This run uses the IHP SG13G2 PDK with a modified .lib file. The gates' delay, capacitance and power values were changed, so the results differ from those of the original IHP SG13G2. The other PDK files (.lef, .gds, wire RC) are unchanged.

<file path="config.mk">
export PLATFORM = ihp-sg13g2
export DESIGN_NAME = comb4_sweep_ctrl_flat
export DESIGN_NICKNAME = d
export VERILOG_FILES = /design/src/rtl/comb4_sweep_pkg.sv /design/src/rtl/comb4_sweep_ctrl_if.sv /design/src/rtl/comb4_sweep_ctrl_settle_timer.sv /design/src/rtl/comb4_sweep_ctrl.sv /design/src/flat_wrapper.sv
export SDC_FILE = /design/constraint.sdc
export NUM_CORES = 1
export LEC_CHECK = 0
export BUFFER_PORTS_ARGS = -buffer_cell sg13g2_buf_4
export CORE_MARGIN = 20
export CORE_UTILIZATION = 25
export CTS_BUF_LIST = sg13g2_buf_2
export CTS_CLUSTER_DIAMETER = 150
export DETAILED_ROUTE_END_ITERATION = 8
export GPL_ROUTABILITY_DRIVEN = 0
export LIB_FILES = /design/modified/sg13g2_stdcell_typ_1p20V_25C.lib
export PLACE_DENSITY = 0.45
export SETUP_SLACK_MARGIN = 0.1
export SYNTH_ARGS = -nofsm -noshare
export SYNTH_HDL_FRONTEND = slang
export SYNTH_SLANG_ARGS = --single-unit
</file>
<file path="constraint.sdc">
create_clock -name clk -period 2.6 [get_ports clk]
set_clock_uncertainty 0.1 [all_clocks]
set_input_delay 0.13 -clock clk [delete_from_list [all_inputs] [get_ports clk]]
set_output_delay 0.13 -clock clk [all_outputs]
set_load 0.01 [all_outputs]
</file>
<file path="src/rtl/comb4_sweep_pkg.sv">
// Shared constants and state encoding for the 4-input truth-table sweep controller.
package comb4_sweep_pkg;

  localparam int N_VEC = 16;
  localparam int IDX_W = 4;
  localparam int CNT_W = 5;

  typedef logic [1:0] sweep_state_t;

  localparam sweep_state_t ST_IDLE   = 2'd0;
  localparam sweep_state_t ST_DRIVE  = 2'd1;
  localparam sweep_state_t ST_SAMPLE = 2'd2;
  localparam sweep_state_t ST_DONE   = 2'd3;

endpackage

</file>
<file path="src/rtl/comb4_sweep_ctrl_if.sv">
// Host-side control and result signals of the sweep controller.
interface comb4_sweep_ctrl_if;
  import comb4_sweep_pkg::*;

  logic             start;
  logic             abort;
  logic [N_VEC-1:0] expected;
  logic             busy;
  logic             done;
  logic             pass;
  logic [N_VEC-1:0] truth_table;
  logic [CNT_W-1:0] mismatch_cnt;
  logic [IDX_W-1:0] first_fail_idx;

  modport master (
    output start, abort, expected,
    input  busy, done, pass, truth_table, mismatch_cnt, first_fail_idx
  );

  modport slave (
    input  start, abort, expected,
    output busy, done, pass, truth_table, mismatch_cnt, first_fail_idx
  );

endinterface

</file>
<file path="src/rtl/comb4_sweep_ctrl_settle_timer.sv">
// Settle-time counter: counts cycles a vector has been held and flags the last one.
module sweep_settle_timer #(
  parameter int SETTLE_CYCLES = 2
) (
  input  logic clk,
  input  logic rst_n,
  input  logic clear,
  input  logic enable,
  output logic tc
);

  logic [3:0] count;

  always_ff @(posedge clk or negedge rst_n) begin
    if (!rst_n) begin
      count <= 4'd0;
    end else if (clear) begin
      count <= 4'd0;
    end else if (enable) begin
      count <= count + 4'd1;
    end
  end

  assign tc = (count == 4'(SETTLE_CYCLES - 1));

endmodule

</file>
<file path="src/rtl/comb4_sweep_ctrl.sv">
// Self-test sequencer: walks all 16 inputs of a 4-input block, records y and
// compares the observed truth table against the expected one.
module comb4_sweep_ctrl
  import comb4_sweep_pkg::*;
#(
  parameter int SETTLE_CYCLES = 2
) (
  input  logic               clk,
  input  logic               rst_n,
  comb4_sweep_ctrl_if.slave  host,
  input  logic               y,
  output logic               a,
  output logic               b,
  output logic               c,
  output logic               d
);

  sweep_state_t     state, state_next;
  logic [IDX_W-1:0] idx;
  logic [N_VEC-1:0] exp_q;
  logic [N_VEC-1:0] truth_q;
  logic [CNT_W-1:0] cnt_q;
  logic [IDX_W-1:0] ffi_q;
  logic             pass_q;
  logic             settle_tc;
  logic             accept;
  logic             last_vec;
  logic             miss;

  assign accept   = (state == ST_IDLE) && host.start && !host.abort;
  assign last_vec = (idx == IDX_W'(N_VEC - 1));
  assign miss     = (y != exp_q[idx]);

  sweep_settle_timer #(.SETTLE_CYCLES(SETTLE_CYCLES)) u_timer (
    .clk    (clk),
    .rst_n  (rst_n),
    .clear  (state != ST_DRIVE),
    .enable (state == ST_DRIVE),
    .tc     (settle_tc)
  );

  always_comb begin
    state_next = state;
    case (state)
      ST_IDLE:   if (accept) state_next = ST_DRIVE;
      ST_DRIVE:  if (host.abort) state_next = ST_IDLE;
                 else if (settle_tc) state_next = ST_SAMPLE;
      ST_SAMPLE: if (host.abort) state_next = ST_IDLE;
                 else if (last_vec) state_next = ST_DONE;
                 else state_next = ST_DRIVE;
      default:   state_next = ST_IDLE;
    endcase
  end

  always_ff @(posedge clk or negedge rst_n) begin
    if (!rst_n) begin
      state <= ST_IDLE;
    end else begin
      state <= state_next;
    end
  end

  // pass is resolved on entry to DONE so it is already valid alongside the done pulse
  always_ff @(posedge clk or negedge rst_n) begin
    if (!rst_n) begin
      idx     <= '0;
      exp_q   <= '0;
      truth_q <= '0;
      cnt_q   <= '0;
      ffi_q   <= '0;
      pass_q  <= 1'b0;
    end else begin
      case (state)
        ST_IDLE: begin
          if (accept) begin
            idx     <= '0;
            exp_q   <= host.expected;
            truth_q <= '0;
            cnt_q   <= '0;
            ffi_q   <= '0;
            pass_q  <= 1'b0;
          end
        end
        ST_SAMPLE: begin
          truth_q[idx] <= y;
          if (miss) begin
            cnt_q <= cnt_q + CNT_W'(1);
            if (cnt_q == '0) ffi_q <= idx;
          end
          if (!host.abort) begin
            if (last_vec) pass_q <= (cnt_q == '0) && !miss;
            else idx <= idx + IDX_W'(1);
          end
        end
        ST_DONE: begin
          if (host.abort) pass_q <= 1'b0;
        end
        default: ;
      endcase
    end
  end

  always_comb begin
    {a, b, c, d} = 4'd0;
    if (state == ST_DRIVE || state == ST_SAMPLE) {a, b, c, d} = idx;
  end

  assign host.busy           = (state != ST_IDLE);
  assign host.done           = (state == ST_DONE);
  assign host.pass           = pass_q;
  assign host.truth_table    = truth_q;
  assign host.mismatch_cnt   = cnt_q;
  assign host.first_fail_idx = ffi_q;

endmodule

</file>
<file path="src/flat_wrapper.sv">
// flat-port wrapper written by rule: the top's interface ports become plain ports
module comb4_sweep_ctrl_flat import comb4_sweep_pkg::*;
#(
  parameter int SETTLE_CYCLES = 2
)
  (clk, rst_n, y, a, b, c, d, host_start, host_abort, host_expected, host_busy, host_done, host_pass, host_truth_table, host_mismatch_cnt, host_first_fail_idx);
  comb4_sweep_ctrl_if host_i ();
  input  logic clk;
  input  logic rst_n;
  input  logic y;
  output logic a;
  output logic b;
  output logic c;
  output logic d;
  input wire logic [$bits(host_i.start)-1:0] host_start;
  input wire logic [$bits(host_i.abort)-1:0] host_abort;
  input wire logic [$bits(host_i.expected)-1:0] host_expected;
  output wire logic [$bits(host_i.busy)-1:0] host_busy;
  output wire logic [$bits(host_i.done)-1:0] host_done;
  output wire logic [$bits(host_i.pass)-1:0] host_pass;
  output wire logic [$bits(host_i.truth_table)-1:0] host_truth_table;
  output wire logic [$bits(host_i.mismatch_cnt)-1:0] host_mismatch_cnt;
  output wire logic [$bits(host_i.first_fail_idx)-1:0] host_first_fail_idx;
  assign host_i.start = host_start;
  assign host_i.abort = host_abort;
  assign host_i.expected = host_expected;
  assign host_busy = host_i.busy;
  assign host_done = host_i.done;
  assign host_pass = host_i.pass;
  assign host_truth_table = host_i.truth_table;
  assign host_mismatch_cnt = host_i.mismatch_cnt;
  assign host_first_fail_idx = host_i.first_fail_idx;
  comb4_sweep_ctrl #(.SETTLE_CYCLES(SETTLE_CYCLES)) u_core (.clk(clk), .rst_n(rst_n), .host(host_i), .y(y), .a(a), .b(b), .c(c), .d(d));
endmodule
</file>
<file path="ihp-sg13g2_excerpts/config.mk">
# Excerpt of ihp-sg13g2/config.mk
# A value set with ?= is a default, which the design's own settings replace.
export DONT_USE_CELLS += \
sg13g2_lgcp_1 \
sg13g2_sighold \
sg13g2_slgcp_1 \
sg13g2_dfrbp_2
export IO_PLACER_V ?= Metal2
export IO_PLACER_H ?= Metal3
export MIN_ROUTING_LAYER    ?= Metal2
export MAX_ROUTING_LAYER    ?= Metal5
</file>
<file path="ihp-sg13g2_excerpts/tech.lef">
# Excerpt of ihp-sg13g2/lef/sg13g2_tech.lef
LAYER Metal2
  TYPE ROUTING ;
  DIRECTION VERTICAL ;
  PITCH 0.48 ;
  WIDTH 0.20 ;
END Metal2
LAYER Metal3
  TYPE ROUTING ;
  DIRECTION HORIZONTAL ;
  PITCH 0.42 ;
  WIDTH 0.20 ;
END Metal3
LAYER Metal4
  TYPE ROUTING ;
  DIRECTION VERTICAL ;
  PITCH 0.48 ;
  WIDTH 0.20 ;
END Metal4
LAYER Metal5
  TYPE ROUTING ;
  DIRECTION HORIZONTAL ;
  PITCH 0.42 ;
  WIDTH 0.20 ;
END Metal5
# Excerpt of ihp-sg13g2/lef/sg13g2_stdcell.lef
SITE CoreSite
  CLASS CORE ;
  SIZE 0.48 BY 3.78 ;
END CoreSite
</file>
<file path="ihp-sg13g2_excerpts/setRC.tcl">
# Excerpt of ihp-sg13g2/setRC.tcl
# Resistance in kohm and capacitance in pF, per um of wire. Final timing uses extracted values instead.
set_layer_rc -layer Metal2 -resistance 2.53519E-03 -capacitance 1.69121E-04
set_layer_rc -layer Metal3 -resistance 1.54329E-03 -capacitance 1.82832E-04
set_layer_rc -layer Metal4 -resistance 6.31424E-04 -capacitance 1.66454E-04
set_layer_rc -layer Metal5 -resistance 6.84051E-04 -capacitance 8.57431E-05
set_wire_rc -signal -resistance 2.07259E-03 -capacitance 1.73072E-04
set_wire_rc -clock -resistance 2.48603E-03 -capacitance 1.44812E-04
</file>
<file path="ihp-sg13g2_excerpts/modified/cells.lib">
/* modified .lib: these are not the original PDK's values */
/* An excerpt, not the whole library; the values are the modified ones that the flow read. It holds,
   for a selection of cell families, the type with the most instances after synthesis. Some cells of
   the worst setup path after layout are included. Delay tables are given for some arcs of that
   path, cut to the rows and columns near its slews and loads. The other tables are samples, cut to
   their first index points. Everything else is left out. */
/* /design/modified/sg13g2_stdcell_typ_1p20V_25C.lib (modified) */
library (sg13g2_stdcell_typ_1p20V_25C) {
  delay_model : table_lookup;
  capacitive_load_unit (1,pf);
  leakage_power_unit : "1pW";
  time_unit : "1ns";
  voltage_unit : "1V";
  nom_voltage : 1.2;
  power_lut_template (POWER_7x7ds1) {
    variable_1 : input_transition_time;
    variable_2 : total_output_net_capacitance;
  }
  lu_table_template (TIMING_DELAY_7x7ds1) {
    variable_1 : input_net_transition;
    variable_2 : total_output_net_capacitance;
  }
  power_lut_template (passive_POWER_7x1ds1) {
    variable_1 : input_transition_time;
  }
  cell (sg13g2_a21oi_1) {
    area : 9.072;
    cell_leakage_power : 136.228;
    pin (Y) {
      direction : "output";
      function : "!((A1*A2)+B1)";
      timing () {
        related_pin : "A2";
        timing_sense : negative_unate;
        timing_type : combinational;
        cell_rise (TIMING_DELAY_7x7ds1) {
          index_1 ("0.0186, 0.0966, 0.174");
          index_2 ("0.001, 0.0234, 0.039");
          values ( \
            "0.0840666, 0.28527, 0.423501", \
            "0.12718, 0.336045, 0.474491", \
            "0.153208, 0.378638, 0.518418" \
          );
        }
      }
    }
    pin (A1) {
      direction : "input";
      capacitance : 0.00271253;
      rise_capacitance : 0.00268733;
      fall_capacitance : 0.00273773;
    }
    pin (A2) {
      direction : "input";
      capacitance : 0.00274454;
      rise_capacitance : 0.00278624;
      fall_capacitance : 0.00270284;
    }
    pin (B1) {
      direction : "input";
      capacitance : 0.00259046;
      rise_capacitance : 0.00265392;
      fall_capacitance : 0.00252701;
    }
  }
  cell (sg13g2_and2_1) {
    area : 9.072;
    cell_leakage_power : 187.15;
    pin (X) {
      direction : "output";
      function : "(A*B)";
      timing () {
        related_pin : "A";
        timing_sense : positive_unate;
        timing_type : combinational;
        cell_rise (TIMING_DELAY_7x7ds1) {
          index_1 ("0.0186, 0.0966");
          index_2 ("0.001, 0.0234");
          values ( \
            "0.0868497, 0.176957", \
            "0.129018, 0.220401" \
          );
        }
      }
    }
    pin (A) {
      direction : "input";
      capacitance : 0.00266969;
      rise_capacitance : 0.00267159;
      fall_capacitance : 0.00266778;
    }
    pin (B) {
      direction : "input";
      capacitance : 0.00266293;
      rise_capacitance : 0.00271897;
      fall_capacitance : 0.00260688;
    }
  }
  cell (sg13g2_buf_2) {
    area : 9.072;
    cell_leakage_power : 125.266;
    pin (X) {
      direction : "output";
      function : "A";
    }
    pin (A) {
      direction : "input";
      capacitance : 0.00230495;
      rise_capacitance : 0.00234344;
      fall_capacitance : 0.00226646;
    }
  }
  cell (sg13g2_buf_4) {
    area : 14.5152;
    pin (X) {
      direction : "output";
      function : "A";
      timing () {
        related_pin : "A";
        timing_sense : positive_unate;
        timing_type : combinational;
        cell_rise (TIMING_DELAY_7x7ds1) {
          index_1 ("0.174, 0.3294");
          index_2 ("0.001, 0.0936");
          values ( \
            "0.254304, 0.396188", \
            "0.332969, 0.484458" \
          );
        }
      }
    }
    pin (A) {
      direction : "input";
      capacitance : 0.00325789;
      rise_capacitance : 0.0033961;
      fall_capacitance : 0.0031197;
    }
  }
  cell (sg13g2_dfrbpq_1) {
    area : 48.9888;
    cell_leakage_power : 321.625;
    pin (Q) {
      direction : "output";
      function : "IQ";
      timing () {
        related_pin : "CLK";
        timing_sense : non_unate;
        timing_type : rising_edge;
        cell_fall (TIMING_DELAY_7x7ds1) {
          index_1 ("0.0966, 0.174, 0.3294");
          index_2 ("0.001, 0.0234");
          values ( \
            "0.284003, 0.365342", \
            "0.321422, 0.402718", \
            "0.375488, 0.456814" \
          );
        }
      }
    }
    pin (CLK) {
      direction : "input";
      capacitance : 0.0025758;
      rise_capacitance : 0.0027615;
      fall_capacitance : 0.00235916;
      internal_power () {
        rise_power (passive_POWER_7x1ds1) {
          index_1 ("0.0186, 0.0966, 0.174");
          values ( \
            "0.0132562, 0.0127926, 0.0128243" \
          );
        }
      }
    }
    pin (D) {
      direction : "input";
      capacitance : 0.00132025;
      rise_capacitance : 0.00131086;
      fall_capacitance : 0.00132964;
    }
    pin (RESET_B) {
      direction : "input";
      capacitance : 0.00473059;
      rise_capacitance : 0.00473983;
      fall_capacitance : 0.00472289;
    }
    ff (IQ,IQN) {
      clear : "RESET_B'";
      clocked_on : "CLK";
      next_state : "D";
    }
  }
  cell (sg13g2_inv_1) {
    area : 5.4432;
    cell_leakage_power : 53.5527;
    pin (Y) {
      direction : "output";
      function : "!(A)";
      timing () {
        related_pin : "A";
        timing_sense : negative_unate;
        timing_type : combinational;
        cell_rise (TIMING_DELAY_7x7ds1) {
          index_1 ("0.0186, 0.0966, 0.174");
          index_2 ("0.001, 0.0234");
          values ( \
            "0.0240607, 0.0993294", \
            "0.0466051, 0.149033", \
            "0.0578674, 0.188405" \
          );
        }
      }
    }
    pin (A) {
      direction : "input";
      capacitance : 0.00255203;
      rise_capacitance : 0.00259809;
      fall_capacitance : 0.00250598;
    }
  }
  cell (sg13g2_mux2_1) {
    area : 18.144;
    cell_leakage_power : 206.925;
    pin (X) {
      direction : "output";
      function : "(!S*A0)+(S*A1)";
      timing () {
        related_pin : "A0";
        timing_sense : positive_unate;
        timing_type : combinational;
        cell_rise (TIMING_DELAY_7x7ds1) {
          index_1 ("0.0186, 0.0966, 0.174");
          index_2 ("0.001, 0.0234, 0.039");
          values ( \
            "0.0839835, 0.159055, 0.206242", \
            "0.121735, 0.19716, 0.24445", \
            "0.147425, 0.2238, 0.271242" \
          );
        }
      }
      internal_power () {
        related_pin : "S";
        rise_power (POWER_7x7ds1) {
          index_1 ("0.0186, 0.0966");
          index_2 ("0.001, 0.0234");
          values ( \
            "0.0151582, 0.0157938", \
            "0.0150057, 0.015609" \
          );
        }
      }
    }
    pin (A0) {
      direction : "input";
      capacitance : 0.00294738;
      rise_capacitance : 0.00299239;
      fall_capacitance : 0.00290236;
    }
    pin (A1) {
      direction : "input";
      capacitance : 0.00305769;
      rise_capacitance : 0.00310251;
      fall_capacitance : 0.00301286;
    }
    pin (S) {
      direction : "input";
      capacitance : 0.00535333;
      rise_capacitance : 0.00540239;
      fall_capacitance : 0.00530427;
    }
  }
  cell (sg13g2_nand2b_2) {
    area : 14.5152;
    pin (Y) {
      direction : "output";
      function : "!(!A_N*B)";
      timing () {
        related_pin : "A_N";
        timing_sense : positive_unate;
        timing_type : combinational;
        cell_fall (TIMING_DELAY_7x7ds1) {
          index_1 ("0.0186, 0.0966");
          index_2 ("0.001, 0.0468");
          values ( \
            "0.120425, 0.269173", \
            "0.175013, 0.324082" \
          );
        }
      }
    }
    pin (A_N) {
      direction : "input";
      capacitance : 0.0020677;
      rise_capacitance : 0.00209816;
      fall_capacitance : 0.00203724;
    }
    pin (B) {
      direction : "input";
      capacitance : 0.00527872;
      rise_capacitance : 0.00536588;
      fall_capacitance : 0.00519156;
    }
  }
  cell (sg13g2_nand3_1) {
    area : 9.072;
    cell_leakage_power : 113.34;
    pin (Y) {
      direction : "output";
      function : "!(A*B*C)";
      internal_power () {
        related_pin : "C";
        rise_power (POWER_7x7ds1) {
          index_1 ("0.0186, 0.0966");
          index_2 ("0.001, 0.0234");
          values ( \
            "0.00344599, 0.00346345", \
            "0.00313491, 0.00330712" \
          );
        }
      }
    }
    pin (A) {
      direction : "input";
      capacitance : 0.00270698;
      rise_capacitance : 0.0027408;
      fall_capacitance : 0.00267317;
    }
    pin (B) {
      direction : "input";
      capacitance : 0.00282892;
      rise_capacitance : 0.00292802;
      fall_capacitance : 0.00272983;
    }
    pin (C) {
      direction : "input";
      capacitance : 0.00280042;
      rise_capacitance : 0.00291423;
      fall_capacitance : 0.0026866;
    }
  }
  cell (sg13g2_nor2_1) {
    area : 7.2576;
    cell_leakage_power : 92.0451;
    pin (Y) {
      direction : "output";
      function : "!(A+B)";
      timing () {
        related_pin : "A";
        timing_sense : negative_unate;
        timing_type : combinational;
        cell_rise (TIMING_DELAY_7x7ds1) {
          index_1 ("0.0186, 0.0966");
          index_2 ("0.001, 0.0234");
          values ( \
            "0.070892, 0.29223", \
            "0.110882, 0.344828" \
          );
        }
      }
    }
    pin (A) {
      direction : "input";
      capacitance : 0.00294946;
      rise_capacitance : 0.00292181;
      fall_capacitance : 0.0029771;
    }
    pin (B) {
      direction : "input";
      capacitance : 0.00283149;
      rise_capacitance : 0.00290299;
      fall_capacitance : 0.00275998;
    }
  }
  cell (sg13g2_o21ai_1) {
    area : 9.072;
    cell_leakage_power : 173.497;
    pin (Y) {
      direction : "output";
      function : "!((A1+A2)*B1)";
      timing () {
        related_pin : "A1";
        timing_sense : negative_unate;
        timing_type : combinational;
        cell_rise (TIMING_DELAY_7x7ds1) {
          index_1 ("0.0186, 0.0966, 0.174");
          index_2 ("0.001, 0.0234, 0.039");
          values ( \
            "0.117641, 0.393584, 0.582532", \
            "0.167813, 0.450616, 0.640063", \
            "0.200436, 0.499426, 0.689566" \
          );
        }
      }
    }
    pin (A1) {
      direction : "input";
      capacitance : 0.00306811;
      rise_capacitance : 0.0031524;
      fall_capacitance : 0.00298382;
    }
    pin (A2) {
      direction : "input";
      capacitance : 0.00303995;
      rise_capacitance : 0.00321006;
      fall_capacitance : 0.00286983;
    }
    pin (B1) {
      direction : "input";
      capacitance : 0.00292076;
      rise_capacitance : 0.00300265;
      fall_capacitance : 0.00283887;
    }
  }
  cell (sg13g2_or4_1) {
    area : 14.5152;
    cell_leakage_power : 121.627;
    pin (X) {
      direction : "output";
      function : "(A+B+C+D)";
      timing () {
        related_pin : "A";
        timing_sense : positive_unate;
        timing_type : combinational;
        cell_rise (TIMING_DELAY_7x7ds1) {
          index_1 ("0.0186, 0.0966, 0.174");
          index_2 ("0.001, 0.0234, 0.039");
          values ( \
            "0.0722785, 0.146794, 0.194072", \
            "0.118374, 0.192726, 0.24002", \
            "0.150227, 0.225901, 0.273022" \
          );
        }
      }
    }
    pin (A) {
      direction : "input";
      capacitance : 0.00227731;
      rise_capacitance : 0.0022889;
      fall_capacitance : 0.00226572;
    }
    pin (B) {
      direction : "input";
      capacitance : 0.00219749;
      rise_capacitance : 0.00222838;
      fall_capacitance : 0.00216661;
    }
    pin (C) {
      direction : "input";
      capacitance : 0.00216866;
      rise_capacitance : 0.00221353;
      fall_capacitance : 0.00212381;
    }
    pin (D) {
      direction : "input";
      capacitance : 0.00209642;
      rise_capacitance : 0.00218818;
      fall_capacitance : 0.00200465;
    }
  }
  cell (sg13g2_xnor2_1) {
    area : 14.5152;
    cell_leakage_power : 165.552;
    pin (Y) {
      direction : "output";
      function : "!(A^B)";
      timing () {
        related_pin : "A";
        timing_sense : non_unate;
        timing_type : combinational;
        cell_rise (TIMING_DELAY_7x7ds1) {
          index_1 ("0.0186, 0.0966");
          index_2 ("0.001, 0.0234, 0.039");
          values ( \
            "0.0685391, 0.234883, 0.348197", \
            "0.103242, 0.275415, 0.389188" \
          );
        }
      }
    }
    pin (A) {
      direction : "input";
      capacitance : 0.0047223;
      rise_capacitance : 0.00475018;
      fall_capacitance : 0.00469442;
    }
    pin (B) {
      direction : "input";
      capacitance : 0.00427418;
      rise_capacitance : 0.00429207;
      fall_capacitance : 0.00425629;
    }
  }
}
</file>
(results with the modified .lib)
# Word level (Yosys, flattened, before mapping)
# Index checks and enable logic that the tools add are counted.
dict set report word_totals {
  register_bits 52
  output_inout_bits 32
}
dict set report classes {
  add_sub_neg 3
  order_cmp 2
  eq_ne 15
  n_mux 34
  n_reduce_logical 20
}
# operator n
set ops {}
lappend ops {{one-hot mux 16 bit (2 select lines)} 1}
lappend ops {{two-way mux 4 bit} 7}
lappend ops {{bitwise mux 16 bit} 1}
lappend ops {{two-way mux 16 bit} 1}
lappend ops {{one-hot mux 4 bit (2 select lines)} 2}
lappend ops {{two-way mux 1 bit} 10}
lappend ops {{two-way mux 2 bit} 5}
lappend ops {{two-way mux 5 bit} 2}
lappend ops {{!= test 2 x 1 -> 1 bit, second input constant} 5}
lappend ops {{one-hot mux 5 bit (2 select lines)} 1}
lappend ops {{adder 4 x 1 -> 4 bit, second input constant} 2}
lappend ops {{AND reduction 4 bit} 2}
lappend ops {{!= test 2 bit, second input constant} 3}
lappend ops {{one-hot mux 2 bit (3 select lines)} 1}
lappend ops {{AND reduction 2 bit} 3}
lappend ops {{nonzero test 2 bit} 3}
lappend ops {{adder 5 x 1 -> 5 bit, second input constant} 1}
lappend ops {{zero test 5 bit} 1}
lappend ops {{less-than comparator 4 x 5 -> 1 bit, second input constant} 1}
lappend ops {{AND reduction 5 bit} 1}
lappend ops {{binary-select mux 1 bit (select 4 bit)} 1}
lappend ops {{demux 1 bit (select 4 bit)} 1}
lappend ops {{equality test 2 bit, second input constant} 2}
lappend ops {{equality test 4 x 1 -> 1 bit, second input constant} 1}
lappend ops {{12 further kinds} 16}

# Logic depth before layout (Yosys ltp)
dict set report depth {
  word_depth 8
  ltp_mapped 8
}

# Modules after synthesis
# From an unflattened synthesis, not the netlist that was laid out.
dict set report hier_totals {
  hier_cells 236
  area_unflattened_um2 4639.3
}
# module instances cells_per_inst area_each_um2
set by_module_without_submodules {}
lappend by_module_without_submodules {comb4_sweep_ctrl 1 219 4309.1}
lappend by_module_without_submodules {sweep_settle_timer 1 17 330.2}

# Least setup slack after synthesis
# OpenSTA, ideal clock, no wires.
dict set report synth_timing {
  path_kind {register to register}
  start {register u_core.idx[1]}
  end {register u_core.ffi_q[0], in the netlist u_core.host.first_fail_idx[0]}
  setup_time_ns 0.199
  t_arrival_ns 1.511
  path_slack_ns 0.790
  stages_incl_launch_ff 7
  synth_period_minus_slack_ns 1.810
  path_cell_list {dfrbpq_1 > buf_16 > mux4_1 > mux4_1 > xnor2_1 > nand4_1 > nand3_1}
}
dict set report synth_via {
  elab_chain_cells 5
}
# element line
set synth_lines {}
lappend synth_lines {{start: declaration} comb4_sweep_ctrl.sv:19} ;# logic [IDX_W-1:0] idx;
lappend synth_lines {{start signal: assignment} comb4_sweep_ctrl.sv:92} ;# else idx <= idx + IDX_W'(1);
lappend synth_lines {{binary-select mux 1 bit (select 4 bit)} comb4_sweep_ctrl.sv:32} ;# assign miss = (y != exp_q[idx]);
lappend synth_lines {{two-way mux 1 bit (implied by the code)} comb4_sweep_ctrl.sv:32}
lappend synth_lines {{!= test 1 bit} comb4_sweep_ctrl.sv:32}
lappend synth_lines {{!= test 2 x 1 -> 1 bit (no source line)} n/a}
lappend synth_lines {{AND reduction 4 bit (no source line)} n/a}
lappend synth_lines {{end signal: assignment} comb4_sweep_ctrl.sv:88} ;# if (cnt_q == '0) ffi_q <= idx;
lappend synth_lines {{end: declaration} comb4_sweep_ctrl.sv:23} ;# logic [IDX_W-1:0] ffi_q;
# No other way between the ends. The select of a mux whose other input is x is not followed.
# A chain may end at the register's enable or synchronous reset.

# Final worst setup path
dict set report layout_timing {
  start {register u_core.state[0]}
  end {output b}
}
dict set report layout_via {
  elab_chain_cells 3
  elab_cells_between_ends 4
}
# element line
set layout_lines {}
lappend layout_lines {{start: declaration} comb4_sweep_ctrl.sv:18} ;# sweep_state_t state, state_next;
lappend layout_lines {{start signal: assignment} comb4_sweep_ctrl.sv:59} ;# state <= state_next;
lappend layout_lines {{equality test 2 x 1 -> 1 bit or equality test 2 bit (tied branches)} comb4_sweep_ctrl.sv:105} ;# if (state == ST_DRIVE || state == ST_SAMPLE) {a, b, c, d} = idx;
lappend layout_lines {{logical OR 1 bit *} comb4_sweep_ctrl.sv:105}
lappend layout_lines {{two-way mux 1 bit *} comb4_sweep_ctrl.sv:105}
lappend layout_lines {{end: declaration} flat_wrapper.sv:12} ;# output logic b;
# Mark *: on every way between the ends. The rest lies on a longest branch, timed or not.

# The excerpt's cells in the synthesized netlist
# cell n total_area_um2
set synth_cell_usage {}
lappend synth_cell_usage {dfrbpq_1 52 2547.4}
lappend synth_cell_usage {nand3_1 36 326.6}
lappend synth_cell_usage {mux2_1 22 399.2}
lappend synth_cell_usage {o21ai_1 20 181.4}
lappend synth_cell_usage {nor2_1 11 79.8}
lappend synth_cell_usage {inv_1 9 49.0}
lappend synth_cell_usage {buf_2 8 72.6}
lappend synth_cell_usage {a21oi_1 6 54.4}
lappend synth_cell_usage {and2_1 6 54.4}
lappend synth_cell_usage {or4_1 5 72.6}
lappend synth_cell_usage {xnor2_1 3 43.5}
lappend synth_cell_usage {buf_4 2 29.0}
lappend synth_cell_usage {nand2b_2 1 14.5}
lappend synth_cell_usage {{types not in the excerpt (21)} 80 1086.8}
lappend synth_cell_usage {{all cells} 261 5011.3}

# Worst setup path after layout, arc by arc
# Extracted parasitics: loads include the wires, and delays are computed at the effective capacitance, not at the whole load.
dict set report layout_path_start {
  path_kind {register to output}
  launch_clk_at_ns 0.4966
}
# cell arc edge_in_out wire_delay_in_ns in_slew_ns fanout load_pF cell_delay_ns out_arrival_ns
set layout_arcs {}
lappend layout_arcs {dfrbpq_1 CLK->Q rise->fall 0.0000 0.1356 6 0.0226 0.3812 0.8777}
lappend layout_arcs {buf_1 A->X fall->fall 0.0001 0.1132 4 0.0141 0.2204 1.0982}
lappend layout_arcs {nand2b_2 A_N->Y fall->fall 0.0002 0.0964 2 0.0082 0.1984 1.2967}
lappend layout_arcs {buf_2 A->X fall->fall 0.0000 0.0733 5 0.0230 0.2083 1.5050}
lappend layout_arcs {a21oi_1 A2->Y fall->rise 0.0002 0.0857 1 0.0114 0.2174 1.7226}
lappend layout_arcs {buf_4 A->X rise->rise 0.0002 0.1961 1 0.0129 0.2839 2.0067}
dict set report layout_path_end {
  t_arrival_ns 2.0069
  required_ns 2.3700
  path_slack_ns 0.3631
}

(results with the modified .lib)
==> results.py <==
metrics = {
    "critical_path": {
        "worstPathCellList": "buf_1, nand2b_2, buf_2, a21oi_1, buf_4",
        "critical_path.reg2reg.endpoint": "u_core.idx[1]$_DFFE_PN0P_",
        "endpoint_kind": "output port",
        "worst-r2r-setup-slack_ns": 0.39,
        "ff_to_ff_start": "u_core.state[0]$_DFFE_PN0P_",
        "crit_path_max_delay_family": "buffers and inverters",
        "critPathRequiredTime_ns": 2.37,
        "crit_path_start": "u_core.state[0]$_DFFE_PN0P_",
        "worst_ep_arrival_time_ns": 2.01,
        "timing.critical_path.slowest_stage_cell": "sg13g2_dfrbpq_1",
        "buffers_plus_inverters_on_the_worst_setup_path": 3,
        "worstSetupStartpointType": "flop",
        "critPathKind": "reg2out",
        "cp_slowest_stage_delay_ns": 0.38,
        "r2r.worst_path.cells": 7,
        "worstPathMaxFanout": 6,
    },
    "worst_hold_path": {
        "worstHoldEndpoint": "u_core.exp_q[4]$_DFFE_PN0P_",
        "timing.hold.worst.start": "u_core.exp_q[4]$_DFFE_PN0P_",
        "hp-class": "reg2reg",
        "hold-path-cell-count": 1,
    },
    "timing": {
        "hold-worst-slack_ns": 0.3673,
        "post-route-min-period_ns": 2.237,
        "maxSlewViolCount": 0,
        "finalSetupViolations": 0,
        "fanout_violations": 0,
        "final_min_period_over_clock_period_pct": 86.03,
        "rsz0062_at_grt": "no",
        "finalHoldViolCount": 0,
        "setup_tns_ns": 0,
        "max_freq_ghz": 0.4470,
        "relSlewSlack_pct": 68.46,
        "pin_slew_with_the_least_headroom_to_its_limit_ns": 0.7910,
    },
    "floorplan": {
        "taps": 0,
        "ioPinCount": 53,
        "die_height_um": 181.6,
        "placementRows": 36,
        "coreArea_um2": 19200,
        "chipWidth_um": 181.6,
        "fp.dieArea_um2": 32970,
        "initial_core_util_pct": 26.10,
    },
    "clocking": {
        "ctsHtreeMaxLevel": 3,
        "cts_buffers": 9,
        "root_buffer": "sg13g2_buf_2",
        "clockBufferDepth": 2,
        "cts_num_sinks": 52,
        "clk_latency_ns": 0.53,
        "tritoncts": "done",
        "clk_pin_slew_ns": 0.14,
    },
    "yosys": {
        "most_frequent_cells_after_synthesis": "sg13g2_dfrbpq_1 (52), sg13g2_nand3_1 (36), sg13g2_mux2_1 (22)",
        "netlist_area_um2": 5011,
        "postSynthRegisterBits": 52,
        "synth_top_flop_cell": "sg13g2_dfrbpq_1",
        "postSynthNetCount": 282,
        "synth_most_common_cell": "sg13g2_dfrbpq_1",
        "netlist_top_cells_area": "sg13g2_dfrbpq_1 (51%), sg13g2_mux2_1 (8.0%), sg13g2_nand3_1 (6.5%)",
        "syn-mean-instance-area_um2": 19.20,
        "count_of_mapped_cells_out_of_synthesis": 261,
        "synth_cell_types": 34,
        "yosys_warnings": 1,
        "yosysTopAreaCellShare_pct": 50.83,
        "yosysSeqAreaShare_pct": 50.83,
        "synth_largest_area_cell": "sg13g2_dfrbpq_1",
    },
    "power": {
        "irDropWorstVdd_mv": 2.905,
        "p_leak_uw": 0.8754,
        "pwr_density_cell_nw_per_um2": 319.6,
    },
    "status": {
        "outcome": "finished clean",
    },
    "routing": {
        "wl_per_cell_um": 28.12,
        "drt_drc_violations_left": 0,
        "detailroute.via_count": 2198,
        "drtIter0Drc": 80,
        "dr_wl_metal4_um": 64,
        "drt_wl_total_um": 10120,
        "drt_pass1_iterations": 4,
        "ant_nets": 0,
        "route.detailed.vias_per_inst": 6.106,
        "wl_metal3_um": 5056,
        "top_signal_layer_used": "Metal4",
        "metal2_length_um": 5001,
    },
    "cells_and_area": {
        "net_count_reported_at_finish": 379,
        "layout-area-overhead-vs-synth_pct": 23.61,
        "n_antenna_cell": 0,
        "drive_above_1_share_pct": 21.11,
    },
    "placement": {
        "place_hpwl_um": 7871,
        "place.port_buffers": 52,
    },
    "global_route": {
        "grt.overflow.total": 0,
        "largest_net_degree_at_the_start_of_global_routing": 9,
        "first_global_vias": 2450,
        "track_usage_pct": 4.223,
        "grt_pass1_wl_um": 15810,
        "antenna_violations_before_repair": 0,
    },
    "job": {
        "cap_violations": 0,
    },
}
[worst reg2reg max path: cells and delay by family, from the launching register on]
kind                   cells  stage delay, ns
AND/OR/NAND/NOR            2            0.55
buffers and inverters      3            0.55
AO/OA/AOI/OAI              2            0.49
flip-flops                 1            0.38
[layout make-up]
class	count	area (um^2)
Clock buffer	9	81.65
Clock inverter	4	21.77
Fill cell	1268	13010
Inverter	10	56.25
Multi-Input combinational cell	179	2087
Sequential cell	52	2547
Timing Repair Buffer	106	1401
[worst max-delay path by stage]
| stage | end | slack [ns] | cells past startpoint |
|---|---|---|---|
| after floorplan | u_core.host.first_fail_idx[0]$_DFFE_PN0P_ | 0.79 | 6 |
| after global placement | u_core.host.pass$_DFFE_PN0P_ | 0.45 | 6 |
| after detailed placement | u_core.host.first_fail_idx[2]$_DFFE_PN0P_ | 0.42 | 5 |
| after CTS | b | 0.22 | 4 |
| after global routing | b | 0.13 | 5 |
| final | b | 0.36 | 5 |
[cells in the final DEF, fill, tap and decap left out]
master	n
sg13g2_and3_1	1
sg13g2_a221oi_1	1
sg13g2_a21oi_1	6
sg13g2_buf_8	4
sg13g2_nor3_2	1
sg13g2_or3_1	1
sg13g2_nand2_1	13
sg13g2_nor4_1	2
sg13g2_buf_2	13
sg13g2_nor3_1	4
sg13g2_nand3b_1	4
sg13g2_or4_1	5
sg13g2_inv_1	13
sg13g2_nor2b_1	2
sg13g2_xor2_1	2
sg13g2_buf_1	26
sg13g2_dfrbpq_1	52
sg13g2_nand3_1	36
sg13g2_mux4_1	5
sg13g2_nor2_2	1
sg13g2_buf_4	52
sg13g2_nand2b_1	6
sg13g2_or2_1	4
sg13g2_a22oi_1	2
sg13g2_xnor2_1	3
sg13g2_mux2_1	22
sg13g2_and2_1	6
sg13g2_o21ai_1	20
sg13g2_dlygate4sd3_1	20
sg13g2_nor2_1	11
sg13g2_nand2b_2	2
sg13g2_nand4_1	17
sg13g2_mux2_2	2
sg13g2_inv_2	1
[sequential cells by signal, summed over array words and instances (netlist names)]
name	count
u_core.exp_q	16
u_core.host.first_fail_idx	4
u_core.host.mismatch_cnt	5
u_core.host.pass	1
u_core.host.truth_table	16
u_core.idx	4
u_core.state	2
u_core.u_timer.count	4
[cells by family after synthesis]
group                     after synthesis  share of synthesized area (%)
and+or+nand+nor                       116                          22.09
buffers and inverters                  30                          7.640
muxes                                  29                          12.56
AOI/OAI and AO/OA                      29                          5.429
DFF                                    52                          50.83
xor gates and xnor gates                5                          1.448
[per-stage QoR]
stage	setup slack, ns	std cells	cell area [um^2]	total power [uW]	utilization, %
2_1_floorplan	0.7898	261	5011	1636	-
3_3_place_gp	0.4527	326	5748	1723	29.93
4_1_cts	0.2158	360	6187	1996	32.22
6_report	0.3631	360	6194	1980	32.26
5_1_grt	0.1333	360	6194	2049	32.26
3_5_place_dp	0.4155	326	5748	1723	29.93
[report_power, final]
group	internal (uW)	switching (uW)
Combinational	200	97.0
Clock	105	169
Sequential	1380	33.2
[layer usage]
layer / GRT usage, % / vias to the layer above
Metal1: - / 1176
Metal2: 9.461 / 1011
Metal3: 7.586 / 11
Metal4: 0.02703 / 0
Metal5: 0 / -
[what timing repair did]
action / in CTS / in global routing
setup endpoints to repair: 2 / 3
setup buffers: 1 / 0
resized for setup: 1 / 2
hold endpoints to repair: 22 / 0
hold buffers: 20 / 0
Note: power is estimated with default switching activity, not from simulation.
